===== src/rtl/gate_test_pkg.sv =====
// Shared types and constants for the two-input basic-gate self-test sequencer.
// GATE_EXPECT is the golden truth table indexed by vec = {A, B}.
package gate_test_pkg;

    localparam int NUM_GATES   = 6;
    localparam int NUM_VECTORS = 4;
    localparam int VEC_W       = 2;
    localparam int CNT_W       = 4;
    localparam int ERR_CNT_W   = 5;
    localparam int POP_W       = 3;

    localparam int GATE_AND  = 0;
    localparam int GATE_OR   = 1;
    localparam int GATE_NAND = 2;
    localparam int GATE_NOR  = 3;
    localparam int GATE_XOR  = 4;
    localparam int GATE_XNOR = 5;

    typedef enum logic [1:0] {
        GT_IDLE   = 2'd0,
        GT_SETTLE = 2'd1,
        GT_CHECK  = 2'd2,
        GT_DONE   = 2'd3
    } gt_state_e;

    typedef logic [NUM_GATES-1:0] gate_vec_t;

    // Builds one truth-table row so the bit placement follows the gate index constants.
    function automatic gate_vec_t gate_truth(input logic a, input logic b);
        gate_vec_t y;
        y            = '0;
        y[GATE_AND]  = a & b;
        y[GATE_OR]   = a | b;
        y[GATE_NAND] = ~(a & b);
        y[GATE_NOR]  = ~(a | b);
        y[GATE_XOR]  = a ^ b;
        y[GATE_XNOR] = ~(a ^ b);
        return y;
    endfunction

    localparam logic [NUM_VECTORS-1:0][NUM_GATES-1:0] GATE_EXPECT = {
        gate_truth(1'b1, 1'b1),
        gate_truth(1'b1, 1'b0),
        gate_truth(1'b0, 1'b1),
        gate_truth(1'b0, 1'b0)
    };

endpackage


===== src/rtl/gate_truth_rom.sv =====
// Combinational lookup of the expected six gate outputs for input vector vec = {A, B}.
module gate_truth_rom
    import gate_test_pkg::*;
(
    input  logic [VEC_W-1:0]     vec_i,
    output logic [NUM_GATES-1:0] expect_o
);

    assign expect_o = GATE_EXPECT[vec_i];

endmodule


===== src/rtl/gate_selftest_ctrl.sv =====
// Exhaustive self-test sequencer for the two-input gate block: walks all four A/B
// vectors, waits a settle time per vector, and accumulates per-gate / per-vector errors.
module gate_selftest_ctrl
    import gate_test_pkg::*;
#(
    parameter int SETTLE_CYCLES = 2
) (
    input  logic                 clk,
    input  logic                 rst_n,
    input  logic                 start,
    input  logic                 abort,
    output logic                 a_out,
    output logic                 b_out,
    input  logic [NUM_GATES-1:0] y_in,
    output logic                 busy,
    output logic                 done,
    output logic                 pass,
    output logic [NUM_GATES-1:0] err_mask,
    output logic [ERR_CNT_W-1:0] err_count,
    output logic [NUM_VECTORS-1:0] fail_vec
);

    if (SETTLE_CYCLES < 1 || SETTLE_CYCLES > 15) begin : g_bad_settle
        $error("gate_selftest_ctrl: SETTLE_CYCLES must be within 1..15");
    end

    localparam logic [CNT_W-1:0] SETTLE_RELOAD = CNT_W'(SETTLE_CYCLES - 1);
    localparam logic [VEC_W-1:0] LAST_VEC      = VEC_W'(NUM_VECTORS - 1);

    gt_state_e              state_q;
    logic [VEC_W-1:0]       vec_q;
    logic [CNT_W-1:0]       cnt_q;
    logic                   a_q, b_q;
    logic                   busy_q, done_q, pass_q;
    logic [NUM_GATES-1:0]   err_mask_q;
    logic [ERR_CNT_W-1:0]   err_count_q;
    logic [NUM_VECTORS-1:0] fail_vec_q;

    logic [NUM_GATES-1:0]   expected;
    logic [NUM_GATES-1:0]   mm;
    logic [POP_W-1:0]       mm_pop;
    logic [NUM_GATES-1:0]   err_mask_d;
    logic [ERR_CNT_W-1:0]   err_count_d;
    logic [NUM_VECTORS-1:0] fail_vec_d;
    logic [VEC_W-1:0]       vec_next;
    logic                   abort_run;

    gate_truth_rom u_rom (
        .vec_i    (vec_q),
        .expect_o (expected)
    );

    assign mm          = y_in ^ expected;
    assign err_mask_d  = err_mask_q | mm;
    assign err_count_d = err_count_q + ERR_CNT_W'(mm_pop);
    assign vec_next    = vec_q + VEC_W'(1);
    assign abort_run   = abort && (state_q == GT_SETTLE || state_q == GT_CHECK);

    always_comb begin
        mm_pop = '0;
        for (int i = 0; i < NUM_GATES; i++) begin
            mm_pop = mm_pop + POP_W'(mm[i]);
        end
    end

    // NOTE: every variable written in always_comb gets a full default first, so no latch is inferred.
    always_comb begin
        fail_vec_d        = fail_vec_q;
        fail_vec_d[vec_q] = |mm;
    end

    // NOTE: sequential state uses non-blocking assignments so all registers update from pre-edge values.
    always_ff @(posedge clk or negedge rst_n) begin
        if (!rst_n) begin
            state_q     <= GT_IDLE;
            vec_q       <= '0;
            cnt_q       <= '0;
            a_q         <= 1'b0;
            b_q         <= 1'b0;
            busy_q      <= 1'b0;
            done_q      <= 1'b0;
            pass_q      <= 1'b0;
            err_mask_q  <= '0;
            err_count_q <= '0;
            fail_vec_q  <= '0;
        end else begin
            done_q <= 1'b0;
            if (abort_run) begin
                // Partial results are kept; the CHECK update of this cycle is dropped.
                state_q <= GT_IDLE;
                busy_q  <= 1'b0;
                pass_q  <= 1'b0;
                a_q     <= 1'b0;
                b_q     <= 1'b0;
            end else begin
                unique case (state_q)
                    GT_IDLE: begin
                        if (start) begin
                            state_q     <= GT_SETTLE;
                            vec_q       <= '0;
                            cnt_q       <= SETTLE_RELOAD;
                            a_q         <= 1'b0;
                            b_q         <= 1'b0;
                            busy_q      <= 1'b1;
                            pass_q      <= 1'b0;
                            err_mask_q  <= '0;
                            err_count_q <= '0;
                            fail_vec_q  <= '0;
                        end
                    end
                    GT_SETTLE: begin
                        if (cnt_q == '0) begin
                            state_q <= GT_CHECK;
                        end else begin
                            cnt_q <= cnt_q - CNT_W'(1);
                        end
                    end
                    GT_CHECK: begin
                        err_mask_q  <= err_mask_d;
                        err_count_q <= err_count_d;
                        fail_vec_q  <= fail_vec_d;
                        if (vec_q == LAST_VEC) begin
                            state_q <= GT_DONE;
                            busy_q  <= 1'b0;
                            done_q  <= 1'b1;
                            pass_q  <= (err_count_d == '0);
                            a_q     <= 1'b0;
                            b_q     <= 1'b0;
                        end else begin
                            state_q      <= GT_SETTLE;
                            vec_q        <= vec_next;
                            cnt_q        <= SETTLE_RELOAD;
                            {a_q, b_q}   <= vec_next;
                        end
                    end
                    GT_DONE: begin
                        state_q <= GT_IDLE;
                    end
                    default: begin
                        state_q <= GT_IDLE;
                    end
                endcase
            end
        end
    end

    assign a_out     = a_q;
    assign b_out     = b_q;
    assign busy      = busy_q;
    assign done      = done_q;
    assign pass      = pass_q;
    assign err_mask  = err_mask_q;
    assign err_count = err_count_q;
    assign fail_vec  = fail_vec_q;

endmodule

===== config.mk =====
export PLATFORM = asap7
export DESIGN_NAME = gate_selftest_ctrl
export DESIGN_NICKNAME = d
export VERILOG_FILES = /design/src/rtl/gate_test_pkg.sv /design/src/rtl/gate_truth_rom.sv /design/src/rtl/gate_selftest_ctrl.sv
export SDC_FILE = /design/constraint.sdc
export NUM_CORES = 1
export LEC_CHECK = 0
export BUFFER_PORTS_ARGS = -buffer_cell BUFx4_ASAP7_75t_R
export CAP_MARGIN = 20
export CELL_PAD_IN_SITES_DETAIL_PLACEMENT = 0
export CELL_PAD_IN_SITES_GLOBAL_PLACEMENT = 2
export CORE_ASPECT_RATIO = 0.6
export CORE_MARGIN = 0.75
export CORE_UTILIZATION = 40
export CORNER = TC
export DETAILED_ROUTE_END_ITERATION = 16
export PLACE_DENSITY_LB_ADDON = 0.1
export SLEW_MARGIN = 20
export SYNTH_ARGS = -nofsm -noshare
export SYNTH_HDL_FRONTEND = slang
export SYNTH_SLANG_ARGS = --single-unit

===== constraint.sdc =====
# times in ps, capacitances in fF
create_clock -name clk -period 1350 [get_ports clk]
set_input_delay 202.5 -clock clk [delete_from_list [all_inputs] [get_ports clk]]
set_output_delay 202.5 -clock clk [all_outputs]
set_load 5 [all_outputs]

* Yosys cells after proc, flatten, opt, wreduce, memory -nomap -nowiden
Cells that the tools add are included.
Cells by class: add/sub/neg operators 8, reductions and logical operators 16, $lt $le $gt $ge 2, eq/ne operators 10, bitwise operators 3, multiplexer cells 40
Operators with widths (count):
- $mux 4 | 4
- $mux 1 | 14
- $bmux 6 s2 | 1
- $mux 2 | 6
- $mux 6 | 2
- $pmux 4 s3 | 1
- $pmux 6 s2 | 1
- $pmux 5 s2 | 1
- $add 3x1->3 | 3
- $pmux 1 s2 | 4
- $pmux 2 s4 | 1
- $pmux 4 s2 | 1
- $eq 2x2->1 const B | 3
- $ne 2x2->1 const B | 3
- $ne 3x2->1 const B | 2
- $or 6x6->6 | 1
- $reduce_and 3->1 | 2
- $reduce_bool 3->1 | 2
- $reduce_or 6->1 | 1
- $xor 6x6->6 | 1
- $add 5x3->5 | 1
- $logic_not 5->1 | 1
- $mux 5 | 1
- $reduce_and 5->1 | 1
- other kinds (19) | 21
Storage, ports and cells: input bits 10, logic and storage cells 90, output and inout port bits 20, register bits 28

* Depth between registers and ports, before layout
Gate-level depths: netlist of run 1.
depth in word-level cells 13, mapped depth 13

* Modules after synthesis
From an unflattened synthesis of run 1, not the netlist that was laid out.
Unflattened totals: cells, all modules 208, area total of the unflattened synthesis 28.314 sq um
By module, submodules not included:
- gate_selftest_ctrl | times used 1, area each 27.469 sq um, cells an instance 201
- gate_truth_rom | times used 1, area each 0.846 sq um, cells an instance 7

* Worst setup path after synthesis of run 1
OpenSTA, ideal clock, no wires.
path type input to register, start in y_in[0], end reg err_count_q[4], in the netlist err_count[4], path buffers 0, stages 12, setup slack 721.2 ps, setup time 28.0 ps, arrival 600.8 ps, cell sequence INVx1 XNOR2x2 FAx1 FAx1 INVx1 FAx1 NOR2x1 OR3x1 OA211x2 OR2x2 OR3x1 OAI21x1
On the way: cells in the longest elaborated chain, start to end 8
Ends and longest elaborated chain:
- start, declared | line gate_selftest_ctrl.sv:14 | input logic [NUM_GATES-1:0] y_in,
- $xor 6x6->6 | line gate_selftest_ctrl.sv:53 | assign mm = y_in ^ expected;
- $add 1x1->2 | line gate_selftest_ctrl.sv:62 | mm_pop = mm_pop + POP_W'(mm[i]);
- $add 2x1->3 | line gate_selftest_ctrl.sv:62
- $add 3x1->3 (3 in series) | line gate_selftest_ctrl.sv:62
- $add 5x3->5 | line gate_selftest_ctrl.sv:55 | assign err_count_d = err_count_q + ERR_CNT_W'(mm_pop);
- $pmux 5 s2 | line gate_selftest_ctrl.sv:96 | unique case (state_q)
- end signal, assigned | line gate_selftest_ctrl.sv:120 | err_count_q <= err_count_d;
- end, declared | line gate_selftest_ctrl.sv:36 | logic [ERR_CNT_W-1:0] err_count_q;
Every way passes these cells. A chain may end at the register's enable or synchronous reset.

* Worst setup path in the final report of run 1
Same ends and word-level chain as after synthesis.

==> impl_metrics.ini, run 1 <==
[status]
outcome = finished clean

[grt]
use_m4 = 0.0292
grt_use_m3 = 0.124
grt_max_degree = 29
grt_pass1_vias = 1624
top_usage_layer = M2
grtUsageTotal = 0.0682
grt_pass1_wl_um = 782
grt_overflow = 0
grt_use_m2 = 0.170

[timing]
finalCritPeriodShare = 0.458
setup_ws_ps = 732
tns_ps = 0
relSlewSlack = 0.622
setup_viol_count_final = 0
drv_slew = 0
hold_violations = 0
worstMarginPinSlew_ps = 121
fmax_mhz = 1620
rsz0062_at_grt = no
whs_ps = 52.3
fin_worst_skew_ps = 4.90
finalWorstPathRequiredPeriod_ps = 618

[power]
fin_total_pwr_mw = 0.156
power_density_nw_per_um2 = 5220
leakage_nw = 21.5
peakVddDrop_v = 0.00174

[detailed_routing]
first_pass_iters = 3
drt_iter0_markers = 21
drc = 0
m4WireLength_um = 42
wl_m3_um = 212
via_per_inst = 6.41
wl_um = 469
num_vias = 1787
routedWlPerCell_um = 1.68
detail-route-antenna-nets = 0
wl_m2_um = 206

[final_layout]
post-route-util = 0.496
multi_input_area_um2 = 12.1
fin_nets = 251
final_area_um2 = 29.9
ff_latch_area_um2 = 10.6
final_cell_mix = 34 x INVx1, 29 x BUFx4, 28 x DFFASRHQNx1, 28 x TIEHIx1, 15 x AO21x1
final-instance-count-excl-fill = 279
antennaDiodeCount = 0
drive_gt1_frac = 0.315
area_growth_syn_to_layout_pct = 20.0
fillCellCount = 347
layout_commonest_cell = INVx1

[worst_setup_path]
path_cells = BUFx4 > INVx1 > XNOR2x2 > FAx1 > FAx1 > INVx1 > FAx1 > NOR2x1 > OR3x1 > OA211x2 > OR2x2 > OR3x1 > OAI21x1
r2r-end = err_count[4]
setup.worst_path.class = in -> reg
path_common_cell = FAx1
rrSetupSlack_ps = 762
endpoint_kind = flop
cp-start-kind = input pin
crit_slowest_cell = FAx1
worstPathRequired_ps = 1382
worst-path-max-fanout = 5
max_stage_delay_ps = 68
crit_arrival_ps = 650
timing.rr.start = vec_q[0]
crit_path_end = err_count[4]
cp-startpoint = y_in[0]
reg2regPathDepth = 12

[synthesis]
synth_cells = 183
synth_comb_area_leader = compound AO/OA/AOI/OAI gates
yosys_warnings = 1
syn_area_per_cell_um2 = 0.136
synthXorXnorAreaFrac = 0.0649
seq_area_frac_synth = 0.425
synthAdderAreaFrac = 0.0327
synth_compound_area_frac = 0.209
synthesis.area_um2 = 24.9
synth_seq_cells = 28
synth_cell_types = 26
synth-simple-area-share = 0.180

[cts]
ctsResizeCount = 0
postCtsHoldBufs = 0
clk_latency_ps = 51
tritoncts = built
clockBufferDepth = 2
path_clk_slew_ps = 45
postCtsSetupBuffers = 0
cts_buffers = 3
cts-root-buf = BUFx2
cts.sinks = 28
cts_max_level = 1

[placed_design]
hpwl_um = 363
dpl-instance-area_um2 = 29.7
portBuffers = 29
pre_cts_ws_ps = 673
gp_congestion = 0.522
dp_cells = 276

[die]
die_w_um = 11.7
pin_count = 30
coreArea_um2 = 60.3
floorplan.rows = 22
die-area_um2 = 89.1
initial_core_util = 0.414
die-height_um = 7.62

[min_path]
hold_path.class = reg -> reg

[job]
max-cap-violations = 0
-- synthesized netlist by cell type (all sizes together) --
master	number	share of area
AND2	10	0.037
AND3	12	0.042
AND4	2	0.0082
AO21	15	0.053
AO32	3	0.014
AO33	2	0.012
AOI21	4	0.019
BUF	7	0.026
DFFASRHQN	28	0.43
FA	4	0.033
INV	34	0.060
NAND2	5	0.018
NOR2	10	0.035
OA21	12	0.049
OA211	3	0.014
OAI21	8	0.037
OAI22	2	0.012
OR2	6	0.022
OR3	5	0.018
TIEHI	1	0.0018
XNOR2	7	0.045
XOR2	3	0.020
-- routing by layer --
layer,up-vias,share of wire
M3,105,0.45
M4,19,0.090
M7,-,0
M1,660,-
M5,0,0.017
M6,0,0
M2,1003,0.44
-- where the power goes --
part	leakage [nW]	switching [mW]	total, mW	internal [mW]
Sequential	4.28	0.00854	0.0381	0.0296
Combinational	17.0	0.0597	0.109	0.0491
Clock	0.205	0.00702	0.00936	0.00234
Total	21.5	0.0753	0.156	0.0810
-- worst max-delay path: cells and delay by family --
kind,cells,cell delay (ps)
AO/OA/AOI/OAI,2,55
AND/OR/NAND/NOR,4,120
XOR/XNOR,1,41
adder cells (fa/ha/maj),3,170
buffers and inverters,3,59
-- sequential cells by signal, indices dropped and copies added (netlist names) --
register,flops
cnt_q,4
state_q,2
err_mask,6
done,1
vec_q,2
pass,1
a_out,1
b_out,1
busy,1
err_count,5
fail_vec,4
-- cell families (layout without fill, tap and decap cells) --
kind of cell,count (synthesis),after routing
and+or+nand+nor,50,50
AOI/OAI and AO/OA,49,49
buffers and inverters,41,66
DFF,28,28
xor gates and xnor gates,10,10
adders and majority gates,4,4
other,1,28
-- worst min path at each step --
stage | startpoint | end | slack (ps) | cells after the start
2_1_floorplan | cnt_q[3] | cnt_q[3] | 53 | 1
3_3_place_gp | cnt_q[3] | cnt_q[3] | 54 | 1
3_5_place_dp | cnt_q[3] | cnt_q[3] | 55 | 1
4_1_cts | cnt_q[3] | cnt_q[3] | 53 | 1
5_1_grt | cnt_q[3] | cnt_q[3] | 57 | 1
6_report | cnt_q[3] | cnt_q[3] | 52 | 1
-- cell type report --
type                    count  area share
multi-input cells         113       0.406
flip-flops and latches     28       0.355
repair buffers             29      0.0989
inverters                  34      0.0497
well taps                  44      0.0429
tie cells                  28      0.0409
clock buffers               3     0.00731
Power figures use the tool's default switching activity.
==> inputs of run 2 (changes only) <==
- CORE_UTILIZATION: 40 -> 34
- clock period: 1350 -> 530 ps (I/O delays scaled with it)
==> impl_metrics.ini, run 2 (synthesis gave the netlist of run 1 again) <==
[placed_design]
hpwl_um = 392
pre_cts_ws_ps = -6.14
gp_congestion = 0.541
portBuffers = 29
dpl-instance-area_um2 = 30.2

[detailed_routing]
routedWlPerCell_um = 1.77
wl_m3_um = 230
m4WireLength_um = 41
via_per_inst = 6.12
first_pass_iters = 2
drt_iter0_markers = 22
drc = 0
num_vias = 1762
wl_m2_um = 220
wl_um = 510
detail-route-antenna-nets = 0

[die]
initial_core_util = 0.349
die_w_um = 12.6
die-area_um2 = 102
coreArea_um2 = 71.4
floorplan.rows = 24
die-height_um = 8.14
pin_count = 30

[grt]
grt_use_m2 = 0.153
grt_overflow = 0
grt_max_degree = 29
grt_use_m3 = 0.122
grtUsageTotal = 0.0643
grt_pass1_wl_um = 841
top_usage_layer = M2
grt_pass1_vias = 1676
use_m4 = 0.0219

[worst_setup_path]
cp-start-kind = flop
endpoint_kind = flop
rrSetupSlack_ps = 17
timing.rr.start = vec_q[1]
reg2regPathDepth = 12
r2r-end = pass
worstPathRequired_ps = 570
setup.worst_path.class = reg -> reg
worst-path-max-fanout = 5
crit_arrival_ps = 554

[final_layout]
antennaDiodeCount = 0
post-route-util = 0.429
layout_commonest_cell = INVx1
final_cell_mix = 34 x INVx1, 32 x BUFx4, 28 x DFFASRHQNx1, 28 x TIEHIx1, 15 x AO21x1
largest_reg_flops = 6
area_growth_syn_to_layout_pct = 22.8
fillCellCount = 370
final_area_um2 = 30.6
fin_nets = 256
drive_gt1_frac = 0.333

[timing]
tns_ps = 0
worstMarginPinSlew_ps = 122
finalCritPeriodShare = 0.968
rsz0062_at_grt = yes
drv_slew = 0
hold_violations = 0
finalWorstPathRequiredPeriod_ps = 513
fin_worst_skew_ps = 3.28
relSlewSlack = 0.619
fmax_mhz = 1950
setup_viol_count_final = 0
setup_ws_ps = 16.9

[cts]
postCtsHoldBufs = 0
cts.sinks = 28
tritoncts = built
cts_max_level = 1
cts_buffers = 3
clockBufferDepth = 2
path_clk_slew_ps = 28
clk_latency_ps = 55
cts-root-buf = BUFx4

[power]
netSwitchingFraction = 0.473
fin_total_pwr_mw = 0.412
power_frac_clock = 0.070
seqPwrFrac = 0.227
peakVddDrop_v = 0.00369
power_density_nw_per_um2 = 13500
leakage_nw = 22.5
p_int_mw = 0.217
switching_power_mw = 0.195
combPwrFrac = 0.702

[min_path]
hold_path.class = in -> async

[status]
outcome = finished clean

[job]
max-cap-violations = 0
## run 2: timing repair
action,in CTS,in global routing
resized for setup,0,0
setup buffers,0,2
setup endpoints to repair,0,2
## run 2: worst max path at each step
stage,from,to,depth (start not counted)
global route,vec_q[1],pass,12
finish,vec_q[1],pass,12
floorplan,vec_q[0],err_count[4],13
global placement,y_in[0],pass,13
CTS,vec_q[0],pass,12
detailed placement,y_in[0],pass,13
## run 2: critical path, stage by stage, from the launching register on
cell and delay (ps):
DFFASRHQNx1 75, NOR2x2 25, XNOR2x2 44, FAx1 69
FAx1 70, INVx1 21, FAx1 32, INVx1 23
FAx1 23, XOR2x2 39, XNOR2x2 25, AND4x1 31
AO21x1 20
## run 2: power by group through the flow
stage          logic (mW)  clock network (mW)  registers [mW]
2_1_floorplan       0.249                   0          0.0900
3_3_place_gp        0.287                   0          0.0950
3_5_place_dp        0.287                   0          0.0954
4_1_cts             0.288              0.0297          0.0937
5_1_grt             0.308              0.0314          0.0952
6_report            0.290              0.0289          0.0938
## run 2: per-stage QoR
| step | hold slack, ps | std cells |
|---|---|---|
| after floorplan | 52.6 | 210 |
| after global placement | 54.7 | 283 |
| after detailed placement | 55.9 | 283 |
| after CTS | 31.3 | 286 |
| after global routing | 30.6 | 288 |
| final | 31.0 | 288 |
## run 2: metal layers
layer  vias to the layer above  part of all wire
M7                           -                 0
M3                          91              0.45
M6                           0                 0
M1                         670                 -
M4                          18             0.080
M5                           0             0.035
M2                         983              0.43
## run 2: layout make-up
| type | instances | area, µm² | share of cell area |
|---|---|---|---|
| repair buffers | 34 | 3.40 | 0.111 |
| tie cells | 28 | 1.22 | 0.0400 |
| clock buffers | 3 | 0.306 | 0.0100 |
| well taps | 48 | 1.40 | 0.0457 |
| flip-flops and latches | 28 | 10.6 | 0.347 |
| inverters | 34 | 1.49 | 0.0485 |
| multi-input cells | 113 | 12.2 | 0.398 |
==> inputs of run 3 (changes only) <==
- BUFFER_PORTS_ARGS: -buffer_cell BUFx4_ASAP7_75t_R -> not set
- CORE_UTILIZATION: 34 -> 37
- DONT_BUFFER_PORTS: not set -> 1
==> impl_metrics.ini, run 3 (synthesis gave the netlist of run 1 again) <==
[status]
outcome = finished clean

[job]
max-cap-violations = 0

[power]
p_int_mw = 0.198
switching_power_mw = 0.192
peakVddDrop_v = 0.00456
leakage_nw = 18.1
seqPwrFrac = 0.239
combPwrFrac = 0.681
netSwitchingFraction = 0.492
power_density_nw_per_um2 = 14000
power_frac_clock = 0.080
fin_total_pwr_mw = 0.390

[detailed_routing]
routedWlPerCell_um = 1.88
num_vias = 1651
detail-route-antenna-nets = 0
wl_um = 490
drt_iter0_markers = 60
first_pass_iters = 3
via_per_inst = 6.35
drc = 0

[final_layout]
area_growth_syn_to_layout_pct = 11.7
fin_nets = 229
largest_reg_flops = 6
antennaDiodeCount = 0
drive_gt1_frac = 0.252
final_cell_mix = 34 x INVx1, 28 x DFFASRHQNx1, 28 x TIEHIx1
final-instance-count-excl-fill = 260
layout_commonest_cell = INVx1

[placed_design]
pre_cts_ws_ps = 16.0
gp_congestion = 0.562
portBuffers = 0
dp_cells = 253
hpwl_um = 385

[cts]
path_clk_slew_ps = 49
clockBufferDepth = 2
ctsResizeCount = 0
tritoncts = built
cts_buffers = 3
cts.sinks = 28
cts-root-buf = BUFx2
clk_latency_ps = 53
cts_max_level = 1

[grt]
grt_use_m2 = 0.166
grt_max_degree = 29
grt_pass1_wl_um = 789
grt_use_m3 = 0.118
top_usage_layer = M2
grt_overflow = 0
grt_pass1_vias = 1499
grtUsageTotal = 0.0666
use_m4 = 0.0299

[worst_setup_path]
rrSetupSlack_ps = 12
worstPathRequired_ps = 569
crit_path_end = pass
cp-start-kind = flop
timing.rr.start = vec_q[0]
r2r-end = pass
crit_arrival_ps = 557
cp-startpoint = vec_q[0]
endpoint_kind = flop
setup.worst_path.class = reg -> reg
reg2regPathDepth = 12
worst-path-max-fanout = 6

[timing]
fmax_mhz = 1930
relSlewSlack = 0.609
drv_slew = 0
finalWorstPathRequiredPeriod_ps = 518
setup_viol_count_final = 0
finalCritPeriodShare = 0.978
fin_worst_skew_ps = 5.63
hold_violations = 0
worstMarginPinSlew_ps = 125
setup_ws_ps = 11.8
rsz0062_at_grt = yes
whs_ps = 27.8

[die]
die_w_um = 12.1
pin_count = 30
floorplan.rows = 23
die-height_um = 7.86
coreArea_um2 = 65.7
initial_core_util = 0.380
die-area_um2 = 95.1

[min_path]
worstHoldStart = abort
hold_path.class = in -> reg
[run 3: changes by cell type in the layout (fill, tap and decap cells not counted)]
cell / change
BUFx2: +4
BUFx3: +1
BUFx4: -32
BUFx8: +1
[run 3: worst min path at each step]
stage	endpoint	cells past startpoint
4_1_cts	state_q[1]	2
3_3_place_gp	cnt_q[3]	1
3_5_place_dp	cnt_q[3]	1
2_1_floorplan	cnt_q[3]	1
6_report	state_q[1]	2
5_1_grt	state_q[1]	2
[run 3: power by group through the flow]
stage / clock network (mW) / registers, mW / logic (mW)
4_1_cts: 0.0326 / 0.0935 / 0.267
2_1_floorplan: 0 / 0.0900 / 0.249
3_5_place_dp: 0 / 0.0955 / 0.265
3_3_place_gp: 0 / 0.0949 / 0.267
6_report: 0.0312 / 0.0933 / 0.265
5_1_grt: 0.0338 / 0.0951 / 0.281
[run 3: metrics by stage]
| step | util | TNS (ps) | cell area (µm²) |
|---|---|---|---|
| 5_1_grt | 0.424 | -13.8 | 27.9 |
| 2_1_floorplan | - | 0 | 26.2 |
| 3_3_place_gp | 0.414 | 0 | 27.2 |
| 6_report | 0.424 | 0 | 27.9 |
| 4_1_cts | 0.421 | 0 | 27.7 |
| 3_5_place_dp | 0.414 | 0 | 27.2 |
[run 3: area by class of cell]
| class | count | area, µm² |
|---|---|---|
| Fill cell | 362 | 37.9 |
| Clock buffer | 4 | 0.394 |
| Tap cell | 46 | 1.34 |
| Tie cell | 28 | 1.22 |
| Sequential cell | 28 | 10.6 |
| Inverter | 34 | 1.49 |
| Multi-Input combinational cell | 113 | 12.2 |
| Timing Repair Buffer | 7 | 0.598 |
[run 3: routing by layer]
metal,vias to the layer above,wire length [µm]
M1,618,-
M2,938,226
M3,79,203
M4,16,44
M5,0,16
M6,0,0
M7,-,0
[run 3: critical path, stage by stage (launching register included)]
cell and delay, ps:
DFFASRHQNx1 79, NOR2x2 25, XNOR2x2 44, FAx1 68, FAx1 73, INVx1 19
FAx1 32, INVx1 23, FAx1 25, XOR2x2 40, XNOR2x2 25, AND4x1 30
AO21x1 20
[run 3: what timing repair did]
item / CTS / global route
setup buffers: 0 / 2
setup endpoints to repair: 0 / 2
endpoints found under the hold margin: 28 / 0
hold buffers: 1 / 0
